`src/rtl/pipe_stage_reg_pkg.sv`:
```
// pipe_pkg: shared definitions for the generic elastic pipeline stage.
//   - stage state encoding (EMPTY / BUSY / FULL)
//   - reset level constants
//   - default payload width
//   - per-stage payload field offsets so EX/MEM and MEM/WB pack/unpack alike
package pipe_pkg;

    typedef enum logic [1:0] {
        ST_EMPTY = 2'd0,
        ST_BUSY  = 2'd1,
        ST_FULL  = 2'd2
    } pipe_state_e;

    localparam logic RstEnable  = 1'b1;
    localparam logic RstDisable = 1'b0;

    localparam int unsigned PIPE_PAYLOAD_W = 64;

    // EX/MEM payload layout
    localparam int unsigned EXMEM_ALU_LSB    = 0;
    localparam int unsigned EXMEM_ALU_W      = 32;
    localparam int unsigned EXMEM_WRADDR_LSB = EXMEM_ALU_LSB + EXMEM_ALU_W;
    localparam int unsigned EXMEM_WRADDR_W   = 5;
    localparam int unsigned EXMEM_WREN_LSB   = EXMEM_WRADDR_LSB + EXMEM_WRADDR_W;
    localparam int unsigned EXMEM_CSR_LSB    = EXMEM_WREN_LSB + 1;
    localparam int unsigned EXMEM_CSR_W      = 12;

    // MEM/WB payload layout
    localparam int unsigned MEMWB_WDATA_LSB  = 0;
    localparam int unsigned MEMWB_WDATA_W    = 32;
    localparam int unsigned MEMWB_WRADDR_LSB = MEMWB_WDATA_LSB + MEMWB_WDATA_W;
    localparam int unsigned MEMWB_WRADDR_W   = 5;
    localparam int unsigned MEMWB_WREN_LSB   = MEMWB_WRADDR_LSB + MEMWB_WRADDR_W;

endpackage

```
`src/rtl/pipe_stage_reg_if.sv`:
```
// pipe_stage_reg_if: valid/ready/payload handshake bundle.
//   valid : producer has a beat
//   ready : consumer can accept the beat
//   data  : PAYLOAD_W-bit opaque payload
// Modports: master = producer side, slave = consumer side.
interface pipe_stage_reg_if
    import pipe_pkg::*;
#(
    parameter int unsigned PAYLOAD_W = PIPE_PAYLOAD_W
) ();

    logic                 valid;
    logic                 ready;
    logic [PAYLOAD_W-1:0] data;

    modport master (output valid, output data, input ready);
    modport slave  (input valid, input data, output ready);

endinterface

```
`src/rtl/pipe_stage_reg_sat_counter.sv`:
```
// sat_counter: W-bit up-counter that sticks at all-ones instead of wrapping.
//   clk : clock
//   rst : synchronous active-high clear
//   inc : count this cycle
//   cnt : current count
module sat_counter
    import pipe_pkg::*;
#(
    parameter int unsigned W = 32
) (
    input  logic         clk,
    input  logic         rst,
    input  logic         inc,
    output logic [W-1:0] cnt
);

    always_ff @(posedge clk) begin
        if (rst == RstEnable) begin
            cnt <= '0;
        end else if (inc && (cnt != '1)) begin
            cnt <= cnt + 1'b1;
        end
    end

endmodule

```
`src/rtl/pipe_stage_reg.sv`:
```
// pipe_stage_reg: generic elastic pipeline stage with a 2-entry skid buffer.
// Upstream ready comes straight from a register (plus flush), latency is one
// cycle and throughput is one beat per cycle while downstream is ready.
//   clk             : clock, rising edge
//   rst             : synchronous reset, active-high
//   flush           : squash all held beats; nothing accepted this cycle
//   in_if  (slave)  : upstream valid/ready/data
//   out_if (master) : downstream valid/ready/data, driven from main register
//   occupancy       : beats held, 0..2
//   perf_stall_cnt  : cycles with out_valid & ~out_ready   (PIPE_STAGE_PERF_CNT_EN)
//   perf_bubble_cnt : cycles with ~out_valid out of reset  (PIPE_STAGE_PERF_CNT_EN)
// Optional feature macro: PIPE_STAGE_PERF_CNT_EN enables the saturating
// performance counters and their ports.
module pipe_stage_reg
    import pipe_pkg::*;
#(
    parameter int unsigned          PAYLOAD_W = PIPE_PAYLOAD_W,
    parameter logic [PAYLOAD_W-1:0] RST_VAL   = '0,
    parameter int unsigned          CNT_W     = 32
) (
    input  logic             clk,
    input  logic             rst,
    input  logic             flush,
    pipe_stage_reg_if.slave  in_if,
    pipe_stage_reg_if.master out_if,
`ifdef PIPE_STAGE_PERF_CNT_EN
    output logic [CNT_W-1:0] perf_stall_cnt,
    output logic [CNT_W-1:0] perf_bubble_cnt,
`endif
    output logic [1:0]       occupancy
);

    if (CNT_W < 1) begin : g_bad_cnt_w
        $error("pipe_stage_reg: CNT_W must be at least 1");
    end

    pipe_state_e          state;
    logic                 main_v;
    logic                 skid_v;
    logic [PAYLOAD_W-1:0] main_d;
    logic [PAYLOAD_W-1:0] skid_d;

    logic in_ready;
    logic in_fire;
    logic out_fire;

    assign in_ready     = ~skid_v & ~flush;
    assign in_if.ready  = in_ready;
    assign in_fire      = in_if.valid & in_ready;
    assign out_fire     = main_v & out_if.ready;

    assign out_if.valid = main_v;
    assign out_if.data  = main_d;
    assign occupancy    = {1'b0, main_v} + {1'b0, skid_v};

    always_ff @(posedge clk) begin
        if (rst == RstEnable) begin
            state  <= ST_EMPTY;
            main_v <= 1'b0;
            skid_v <= 1'b0;
            main_d <= RST_VAL;
            skid_d <= RST_VAL;
        end else if (flush) begin
            // Payload registers deliberately keep their contents.
            state  <= ST_EMPTY;
            main_v <= 1'b0;
            skid_v <= 1'b0;
        end else begin
            unique case (state)
                ST_EMPTY: begin
                    if (in_fire) begin
                        state  <= ST_BUSY;
                        main_v <= 1'b1;
                        main_d <= in_if.data;
                    end
                end
                ST_BUSY: begin
                    if (in_fire && out_fire) begin
                        main_d <= in_if.data;
                    end else if (in_fire) begin
                        // Downstream stalled: park the new beat in the skid slot.
                        state  <= ST_FULL;
                        skid_v <= 1'b1;
                        skid_d <= in_if.data;
                    end else if (out_fire) begin
                        state  <= ST_EMPTY;
                        main_v <= 1'b0;
                    end
                end
                ST_FULL: begin
                    if (out_fire) begin
                        state  <= ST_BUSY;
                        skid_v <= 1'b0;
                        main_d <= skid_d;
                    end
                end
                default: begin
                    state  <= ST_EMPTY;
                    main_v <= 1'b0;
                    skid_v <= 1'b0;
                end
            endcase
        end
    end

    a_skid_implies_main: assert property (@(posedge clk) disable iff (rst)
        !(skid_v && !main_v));

`ifdef PIPE_STAGE_PERF_CNT_EN
    sat_counter #(.W(CNT_W)) u_stall_cnt (
        .clk (clk),
        .rst (rst),
        .inc (main_v & ~out_if.ready),
        .cnt (perf_stall_cnt)
    );

    sat_counter #(.W(CNT_W)) u_bubble_cnt (
        .clk (clk),
        .rst (rst),
        .inc (~main_v),
        .cnt (perf_bubble_cnt)
    );
`endif

endmodule

```
`src/flat_wrapper.sv`:
```
// flat-port wrapper written by rule: the top's interface ports become plain ports
module pipe_stage_reg_flat import pipe_pkg::*;
#(
    parameter int unsigned          PAYLOAD_W = PIPE_PAYLOAD_W,
    parameter logic [PAYLOAD_W-1:0] RST_VAL   = '0,
    parameter int unsigned          CNT_W     = 32
)
  (clk, rst, flush, occupancy, in_if_valid, in_if_data, in_if_ready, out_if_valid, out_if_data, out_if_ready);
  pipe_stage_reg_if #(.PAYLOAD_W(PAYLOAD_W)) in_if_i ();
  pipe_stage_reg_if #(.PAYLOAD_W(PAYLOAD_W)) out_if_i ();
  input  logic clk;
  input  logic rst;
  input  logic flush;
  output logic [1:0] occupancy;
  input wire logic [$bits(in_if_i.valid)-1:0] in_if_valid;
  input wire logic [$bits(in_if_i.data)-1:0] in_if_data;
  output wire logic [$bits(in_if_i.ready)-1:0] in_if_ready;
  output wire logic [$bits(out_if_i.valid)-1:0] out_if_valid;
  output wire logic [$bits(out_if_i.data)-1:0] out_if_data;
  input wire logic [$bits(out_if_i.ready)-1:0] out_if_ready;
  assign in_if_i.valid = in_if_valid;
  assign in_if_i.data = in_if_data;
  assign in_if_ready = in_if_i.ready;
  assign out_if_valid = out_if_i.valid;
  assign out_if_data = out_if_i.data;
  assign out_if_i.ready = out_if_ready;
  pipe_stage_reg #(.PAYLOAD_W(PAYLOAD_W), .RST_VAL(RST_VAL), .CNT_W(CNT_W)) u_core (.clk(clk), .rst(rst), .flush(flush), .in_if(in_if_i), .out_if(out_if_i), .occupancy(occupancy));
endmodule
```
`config.mk`:
```
export PLATFORM = asap7
export DESIGN_NAME = pipe_stage_reg_flat
export DESIGN_NICKNAME = d
export VERILOG_FILES = /design/src/rtl/pipe_stage_reg_pkg.sv /design/src/rtl/pipe_stage_reg_if.sv /design/src/rtl/pipe_stage_reg_sat_counter.sv /design/src/rtl/pipe_stage_reg.sv /design/src/flat_wrapper.sv
export SDC_FILE = /design/constraint.sdc
export NUM_CORES = 1
export LEC_CHECK = 0
export ABC_AREA = 1
export BUFFER_PORTS_ARGS = -buffer_cell BUFx2_ASAP7_75t_R
export CAP_MARGIN = 25
export CORE_MARGIN = 1.5
export CORE_UTILIZATION = 62
export CORNER = BC
export DETAILED_ROUTE_END_ITERATION = 10
export PLACE_DENSITY_LB_ADDON = 0.08
export SYNTH_ARGS = -nofsm -noshare
export SYNTH_HDL_FRONTEND = slang
export SYNTH_HIERARCHICAL = 1
export SYNTH_MINIMUM_KEEP_SIZE = 0
export SYNTH_SLANG_ARGS = --single-unit
```
`constraint.sdc`:
```
# times in ps, capacitances in fF
create_clock -name clk -period 290 [get_ports clk]
set_input_delay 43.5 -clock clk [delete_from_list [all_inputs] [get_ports clk]]
set_output_delay 43.5 -clock clk [all_outputs]
set_load 2 [all_outputs]
```
==> results.txt, run 1 <==
Of the total synthesized cell area, the portion taken by full adders, half adders and majority gates is 0.122%. The timing-limited maximum frequency is 3950 MHz. The worst setup path is captured at a flop.

The largest total area in the synthesized netlist belongs to DFFHQNx1_ASAP7_75t_R. The overall global routing resource usage came out at 9.49%. Combinational logic burns 13.9% of the power. The sequential cell area fraction in the yosys report came out at 35.9%. TritonCTS built the clock tree. Measured in cells, the most critical reg-to-reg path has a length of 7. The number of nets in the synthesized netlist is 831.

The clock share of power came out at 45.9%. The final critical path time including I/O delays and setup is 253 ps. The first global-routing pass estimated 3290 um of wire. The maximum number of buffers from clock root to sink is 2. The count of synthesis-stage warnings from yosys came out at 33.

The cell count of the worst hold path is 3. The most numerous cell in the Yosys netlist is AOI21x1_ASAP7_75t_R. The largest driver fanout on the critical path came out at 128.

The leading register cell type out of synthesis is DFFHQNx1_ASAP7_75t_R. After synthesis, the mean cell area works out to 0.141 um2. After detailed routing, the number of remaining DRC violations is 0. Synthesis produced 762 cells. The initial detailed-routing violation count is 138. The area growth from synthesis to final layout came out at 16.7%. The worst setup path is launched from a flop. The internal power component is 1.36 mW. The largest voltage drop on the vdd net came out at 6450 uV. The switching share of power came out at 25.5%.

The number of inserted diodes came out at 0. The pin count of the biggest net entering global routing is 129. In this run the vertical extent of the chip is 16.2 um.

In this run, CTS created clock tree buffers numbering 17. Routability-driven placement finished with a final weighted congestion of 0.552. After detailed routing, the number of vias per cell comes to 6.81. The area share of xor/xnor cells in the synthesized design is 0.149%.

In the final layout, the share of cells above drive strength 1 is 35.6%. The share of the synthesized area in the top cell type came out at 35.9%. Including well taps, the total number of placed cells is 947.

The portion of the clock cycle consumed by the worst path in the final layout came out at 87.3%. The worst setup path is of the flop to flop kind. In this run the worst hold path is classified as input port to flop. Clock-pin slew was measured on the worst setup and hold paths at 12 ps.

The tree built by TritonCTS fans out to 132 sinks. The flow ran to the end, and the final reports show no timing, DRC or antenna violations. The path with the worst hold slack has its endpoint at u_core/skid_d[16]$_SDFFE_PP0P_. The final-report hold violation count was 0. Measured against its own limit, the worst slew margin works out to 47.8%. Ranked by instance count, the synthesized netlist is headed by AOI21x1_ASAP7_75t_R (135), DFFHQNx1_ASAP7_75t_R (132), OAI21x1_ASAP7_75t_R (132).

The startpoint identified for the worst hold timing path is in_if_data[16]. The startpoint identified for the worst register-to-register timing path is u_core/state[1]$_SDFFE_PP0P_. Wires add up to 1980 um. The total iterations of the first detailed-routing run is 2. The number of pins exceeding their max-slew limit in the final report came out at 0. The arrival time of data at the critical path endpoint is 311 ps. The leakage component of the power came out at 79.0 nW.

The analysis attributes to net switching a power of 0.464 mW. After synthesis, the netlist uses 22 different library cells. Summed over all layers, the global routing overflow is 0. The initial core utilization is 63.1%. The final clock skew is 3.16 ps. The sequential fraction of design power is 40.2%. Dividing total power by cell area gives a power density of 14,500 nW/um2. The endpoint identified for the worst register-to-register timing path is u_core/out_if.data[19]$_SDFFE_PP0P_.

The total of endpoints with negative setup slack in the final report came out at 0. The largest family of logic cells by synthesized area is compound AO/OA/AOI/OAI gates. For this run, asynchronously set or reset flops after synthesis account for 0%. The die width is 16.2 um. The number of cells in the finished layout apart from fillers came out at 1,043. The fill cell total of the finished layout came out at 857. The via count of the first global-routing pass is 6,923.

The via count came out at 7,105. The layout net count came out at 1,003. Summing all placed instances gives a cell area of 115 um2. Setup repair after global routing left no endpoint under its margin. The flip-flop and latch count after synthesis is 132. By area the synthesized netlist is led by DFFHQNx1_ASAP7_75t_R (36%), AOI21x1_ASAP7_75t_R (15%), OAI21x1_ASAP7_75t_R (14%), NAND3x1_ASAP7_75t_R (9.6%), OA21x2_ASAP7_75t_R (6.3%). The reported max-cap violation count came out at 0.

The finished cells cover 125 um2. The complex-gate fraction of the synthesized area is 35.4%. The placed wire-length estimate after detailed placement came out at 1430 um. The total negative slack for setup checks is 0 ps.

The number of nets still failing antenna checks after routing is 0. The total number of H-tree levels is 4. The post-synthesis instance area came out at 107 um2.

The placement row count came out at 48. The placeable core region is 170 um2. The port buffer count came out at 136. After detailed routing, the average wire length per cell comes to 1.90 um. The area of the die is 261 um2.

The clock reaches the later pin of the worst-skew pair after 62 ps. The number of setup buffers added after CTS came out at 0. 137 I/O pins were placed.

The worst-case register-to-register setup slack came out at 37 ps. The root buffer cell chosen for the clock tree is BUFx4_ASAP7_75t_R. The slew of the pin with the lowest slew margin is 167 ps. The basic-gate share of the synthesized area counting and, or, nand and nor cells came out at 17.1%. For the worst setup path, the data required time is 347 ps.
[layout by cell type (no fill, tap or decap), types with 5 or more instances in the layout]
cell | netlist | final
BUFx2_ASAP7_75t_R | 21 | 200
INVx1_ASAP7_75t_R | 67 | 67
DFFHQNx1_ASAP7_75t_R | 132 | 132
NAND2x2_ASAP7_75t_R | 4 | 6
NOR2x1_ASAP7_75t_R | 9 | 8
OAI21x1_ASAP7_75t_R | 132 | 132
BUFx10_ASAP7_75t_R | 0 | 16
OA21x2_ASAP7_75t_R | 66 | 66
BUFx6f_ASAP7_75t_R | 11 | 8
INVx3_ASAP7_75t_R | 2 | 8
BUFx24_ASAP7_75t_R | 0 | 5
BUFx3_ASAP7_75t_R | 14 | 13
NAND3x1_ASAP7_75t_R | 64 | 64
AOI21x1_ASAP7_75t_R | 135 | 135
NAND2x1_ASAP7_75t_R | 73 | 71
[flip-flops by register name (all words and copies together), names as in the netlist]
name and flops:
u_core/out_if.data 64, u_core/skid_d 64, u_core/state 2, u_core/out_if.valid 1, u_core/skid_v 1
[metal layers]
layer | wire [um] | up-vias | track usage (%)
M1 | - | 2897 | -
M2 | 749 | 3797 | 20.4
M3 | 985 | 318 | 19.2
M4 | 152 | 93 | 3.21
M5 | 96 | 0 | 3.34
M6 | 0 | 0 | 0
M7 | 0 | - | 0
[worst max-delay path: stages, from the launching register on]
cell	delay (ps)
DFFHQNx1_ASAP7_75t_R	55
INVx2_ASAP7_75t_R	22
NAND2x2_ASAP7_75t_R	13
BUFx24_ASAP7_75t_R	31
NAND2x1_ASAP7_75t_R	33
OAI21x1_ASAP7_75t_R	15
NAND3x1_ASAP7_75t_R	20
AOI21x1_ASAP7_75t_R	9
[cell families after synthesis]
logic type | after synthesis
xor gates and xnor gates | 1
DFF | 132
adders and majority gates | 1
buffers and inverters | 143
and+or+nand+nor | 151
AOI/OAI and AO/OA | 334
[layout make-up]
cell class / instances / area, um2 / share of cell area, %
Clock buffer: 24 / 5.34 / 4.26
Clock inverter: 8 / 0.642 / 0.513
Inverter: 73 / 3.37 / 2.69
Multi-Input combinational cell: 487 / 56.7 / 45.3
Sequential cell: 132 / 38.5 / 30.8
Tap cell: 96 / 2.80 / 2.24
Timing Repair Buffer: 223 / 17.8 / 14.2
[power by group through the flow]
stage          Clock, mW  Sequential (mW)  Combinational [mW]
2_1_floorplan          0            0.751               0.193
3_3_place_gp           0            0.751               0.233
3_5_place_dp           0            0.752               0.235
4_1_cts            0.841            0.731               0.255
5_1_grt            0.865            0.731               0.265
6_report           0.835            0.731               0.253
[repair_timing]
item	CTS	global route
hold buffers	64	0
resized for setup	0	0
endpoints found under the hold margin	64	0
[how the worst max path moves through the flow]
stage	from	end	slack [ps]
floorplan	u_core/state[0]$_SDFFE_PP0P_	u_core/skid_d[15]$_SDFFE_PP0P_	102
global placement	u_core/state[0]$_SDFFE_PP0P_	u_core/skid_d[15]$_SDFFE_PP0P_	63
detailed placement	u_core/state[0]$_SDFFE_PP0P_	u_core/skid_d[11]$_SDFFE_PP0P_	57
CTS	u_core/state[0]$_SDFFE_PP0P_	u_core/skid_d[5]$_SDFFE_PP0P_	59
global route	u_core/state[1]$_SDFFE_PP0P_	u_core/out_if.data[27]$_SDFFE_PP0P_	35
finish	u_core/state[1]$_SDFFE_PP0P_	u_core/out_if.data[19]$_SDFFE_PP0P_	37
[through the flow]
stage               util, %  hold WS [ps]  power, mW  setup slack, ps
floorplan                 -          48.1      0.944              102
global placement       67.3          43.2      0.984             62.9
detailed placement     67.3          43.6      0.987             56.9
CTS                    73.6          7.94       1.83             59.1
global route           73.6          6.28       1.86             34.5
finish                 73.6          9.70       1.82             36.7
(Power assumes the default switching activity.)
==> inputs of run 2 (changes only) <==
--- a/config.mk
+++ b/config.mk
@@ -9,7 +9,7 @@
 export BUFFER_PORTS_ARGS = -buffer_cell BUFx2_ASAP7_75t_R
 export CAP_MARGIN = 25
 export CORE_MARGIN = 1.5
-export CORE_UTILIZATION = 62
+export CORE_UTILIZATION = 36
 export CORNER = BC
 export DETAILED_ROUTE_END_ITERATION = 10
 export PLACE_DENSITY_LB_ADDON = 0.08
==> results.txt, run 2 (synthesis gave the netlist of run 1 again) <==
Outcome: completed (unchanged). The critical setup path kind is flop to flop (unchanged). The worst setup margin is 63.7 ps (was 36.7 ps). The later-pin clock latency in the skew report is 62 ps (about the same).

The global route total overflow was 0 (unchanged). The largest voltage drop on the vdd net was 4200 uV (was 6450 uV). The number of clock buffers inserted by TritonCTS was 17 (unchanged).

The final-report hold violation count came out at 0 (unchanged). The total negative slack for setup checks came out at 0 ps (unchanged). The M3 wire length is 1050 um (was 985 um). The via count of the first global-routing pass came out at 6,948 (was 6,923). The kind of start point of the critical path is a flop (unchanged). The port buffer count came out at 136 (unchanged). The slew of the pin with the lowest slew margin came out at 133 ps (was 167 ps). The ratio of total power to cell area is 14,200 nW/um2 (was 14,500 nW/um2). The number of sinks driven by the clock tree was 132 (unchanged). The leakage component of the power came out at 76.8 nW (was 79.0 nW). The clock input transition at the sequential cells of the worst setup and hold paths is 15 ps (was 12 ps).

The global-route track usage on M4 came out at 2.31% (was 3.21%). The buffers plus inverters on the worst setup path is 2 (unchanged). The die height is 20.3 um (was 16.2 um). The initial core utilization is 36.6% (was 63.1%). The final clock skew was 4.00 ps (was 3.16 ps). The power after layout is 1.77 mW (was 1.82 mW).

Most frequent cells in the layout: BUFx2_ASAP7_75t_R (201), AOI21x1_ASAP7_75t_R (135), OAI21x1_ASAP7_75t_R (132), DFFHQNx1_ASAP7_75t_R (132), NAND2x1_ASAP7_75t_R (71) (was BUFx2_ASAP7_75t_R (200), AOI21x1_ASAP7_75t_R (135), OAI21x1_ASAP7_75t_R (132), DFFHQNx1_ASAP7_75t_R (132), NAND2x1_ASAP7_75t_R (71)). The total of endpoints with negative setup slack in the final report came out at 0 (unchanged). The final routed DRC violation total is 0 (unchanged). The capture instance of the worst register-to-register path was u_core/out_if.data[23]$_SDFFE_PP0P_ (was u_core/out_if.data[19]$_SDFFE_PP0P_). The placement row count is 63 (was 48). The largest driver fanout on the critical path came out at 42 (was 128). The global routing M2 resource utilization is 14.8% (was 20.4%).

The maximum number of buffers from clock root to sink came out at 2 (unchanged). The delay of the slowest critical-path stage is 55 ps (about the same). The detail-routed via count per cell came out at 6.61 (was 6.81). The final critical path time including I/O delays and setup is 226 ps (was 253 ps). The wire length the detailed router placed on M2 came to 918 um (was 749 um). The die width came out at 20.3 um (was 16.2 um). The routed wire length came to 2210 um (was 1980 um). The area of the die is 411 um2 (was 261 um2). The count of boundary I/O pins came out at 137 (unchanged).

The area growth from synthesis to final layout came out at 16.4% (was 16.7%). The worst-case register-to-register setup slack is 64 ps (was 37 ps). The slowest cell on the critical path is DFFHQNx1_ASAP7_75t_R (unchanged). The M4 layer wire length in the routed design is 160 um (was 152 um). The placeable core region is 293 um2 (was 170 um2). Unrepaired setup endpoints after global routing: no (unchanged). The finished layout cell area came out at 125 um2 (about the same). The most common library cell in the layout ignoring fill and taps is BUFx2_ASAP7_75t_R (unchanged). The pin count of the biggest net entering global routing is 47 (was 129).

The headroom to the max-slew limit came out at 58.3% (was 47.8%). The via count is 7,084 (was 7,105). The type of the tightest min-delay check was input port to flop (unchanged). The endpoint type of the worst setup path is a flop (unchanged). The arrival time of data at the critical path endpoint is 282 ps (was 311 ps). The minimum setup slack after placement is 61.7 ps (was 56.9 ps). The placed wire-length estimate after detailed placement is 1540 um (was 1430 um).

The cell area reported after detailed placement is 115 um2 (about the same). The CTS tree is built (unchanged). The cell depth of the worst flop-to-flop path was 7 (unchanged). The number of setup buffers added after CTS is 0 (unchanged). The startpoint of the most critical register-to-register path is u_core/state[1]$_SDFFE_PP0P_ (unchanged).

The total iterations of the first detailed-routing run is 3 (was 2). The wire length of the first global-routing pass was 3520 um (was 3290 um). The initial detailed-routing violation count came out at 84 (was 138). The fill cell total of the finished layout came out at 1,486 (was 857). The reported max-cap violation count is 0 (unchanged). Crit path cell chain: INVx2, NAND2x2, BUFx3, NAND2x1, OAI21x1, NAND3x1, AOI21x1 (was INVx2, NAND2x2, BUFx24, NAND2x1, OAI21x1, NAND3x1, AOI21x1). The timing-limited maximum frequency came out at 4420 MHz (was 3950 MHz).

The required time of the worst setup path came out at 345 ps (was 347 ps). The master cell of the clock root buffer is BUFx4_ASAP7_75t_R (unchanged). The busiest metal layer after global routing is M2 (unchanged). The number of inserted diodes is 0 (unchanged). The area used by multi-input combinational logic was 56.7 um2 (unchanged). The terminating pin of the worst hold path is u_core/skid_d[42]$_SDFFE_PP0P_ (was u_core/skid_d[16]$_SDFFE_PP0P_). The layout net count came to 1,001 (was 1,003). The overall global routing resource usage is 6.69% (was 9.49%). The routed wire length per instance came out at 2.07 um (was 1.90 um). The cell family contributing the most delay on the critical path was buffers and inverters (was simple AND/OR/NAND/NOR gates).

The share of layout cells above drive strength 1 came out at 35.4% (was 35.6%). The total number of H-tree levels is 4 (unchanged). The number of pins exceeding their max-slew limit in the final report came to 0 (unchanged). The hold path startpoint is in_if_data[42] (was in_if_data[16]). The number of nets still failing antenna checks after routing came out at 0 (unchanged). The M3 demand-to-capacity share in global routing was 13.4% (was 19.2%).

The area taken by flip-flops and latches came out at 38.5 um2 (unchanged). The placer's final routability congestion estimate came out at 0.519 (was 0.552). The cell count of the worst hold path is 3 (unchanged). The portion of the clock cycle consumed by the worst path in the final layout came out at 78.0% (was 87.3%).
run 2: cell count changes in the layout (fill, tap and decap cells not counted):
| cell | change |
|---|---|
| BUFx12_ASAP7_75t_R | -1 |
| BUFx2_ASAP7_75t_R | +1 |
| BUFx24_ASAP7_75t_R | -3 |
| BUFx3_ASAP7_75t_R | -4 |
| BUFx6f_ASAP7_75t_R | +4 |
| INVx6_ASAP7_75t_R | +1 |
run 2: worst max path at each step:
stage                                  from                                   to  slack [ps]  depth (start not counted)
2_1_floorplan  u_core/state[0]$_SDFFE_PP0P_       u_core/skid_d[15]$_SDFFE_PP0P_         102                          7
3_3_place_gp   u_core/state[1]$_SDFFE_PP0P_  u_core/out_if.data[16]$_SDFFE_PP0P_          64                          7
3_5_place_dp   u_core/state[1]$_SDFFE_PP0P_  u_core/out_if.data[16]$_SDFFE_PP0P_          62                          7
4_1_cts        u_core/state[1]$_SDFFE_PP0P_  u_core/out_if.data[47]$_SDFFE_PP0P_          66                          7
5_1_grt        u_core/state[1]$_SDFFE_PP0P_  u_core/out_if.data[28]$_SDFFE_PP0P_          55                          7
6_report       u_core/state[1]$_SDFFE_PP0P_  u_core/out_if.data[23]$_SDFFE_PP0P_          64                          7
run 2: what timing repair did:
| action | 4_1_cts | 5_1_grt |
|---|---|---|
| hold buffers | 64 | 0 |
| hold endpoints to repair | 64 | 0 |
| resized for setup | 0 | 0 |
run 2: per-layer routing:
| layer | part of all wire (%) | up-vias |
|---|---|---|
| M7 | 0 | - |
| M6 | 0 | 0 |
| M5 | 4.0 | 0 |
| M4 | 7.2 | 80 |
| M3 | 47 | 268 |
| M2 | 42 | 3843 |
| M1 | - | 2893 |
run 2: layout make-up:
| type | instances | share of cell area, % |
|---|---|---|
| multi-input combinational | 487 | 45.4 |
| clock inverter | 9 | 0.607 |
| clock buffer | 23 | 3.79 |
| tap | 126 | 2.94 |
| sequential | 132 | 30.8 |
| timing repair buffer | 221 | 13.7 |
| inverter | 73 | 2.70 |
run 2: per-stage QoR:
step	util [%]	instances	hold WS (ps)
final	42.6	1071	8.78
after global routing	42.6	1071	4.84
after CTS	42.6	1071	6.80
after detailed placement	39.2	975	43.4
after global placement	39.2	975	43.3
after floorplan	-	762	48.1
run 2: worst reg2reg max path, delay by kind of cell, from the launching register on:
kind,cells,stage delay [ps]
AO/OA/AOI/OAI,2,22
flip-flops,1,55
AND/OR/NAND/NOR,3,72
buffers and inverters,2,72
run 2: power by group:
group | internal [mW] | switching, mW | total, mW
combinational | 0.0981 | 0.155 | 0.253
sequential | 0.719 | 0.0110 | 0.730
clock | 0.475 | 0.310 | 0.785
total | 1.29 | 0.476 | 1.77
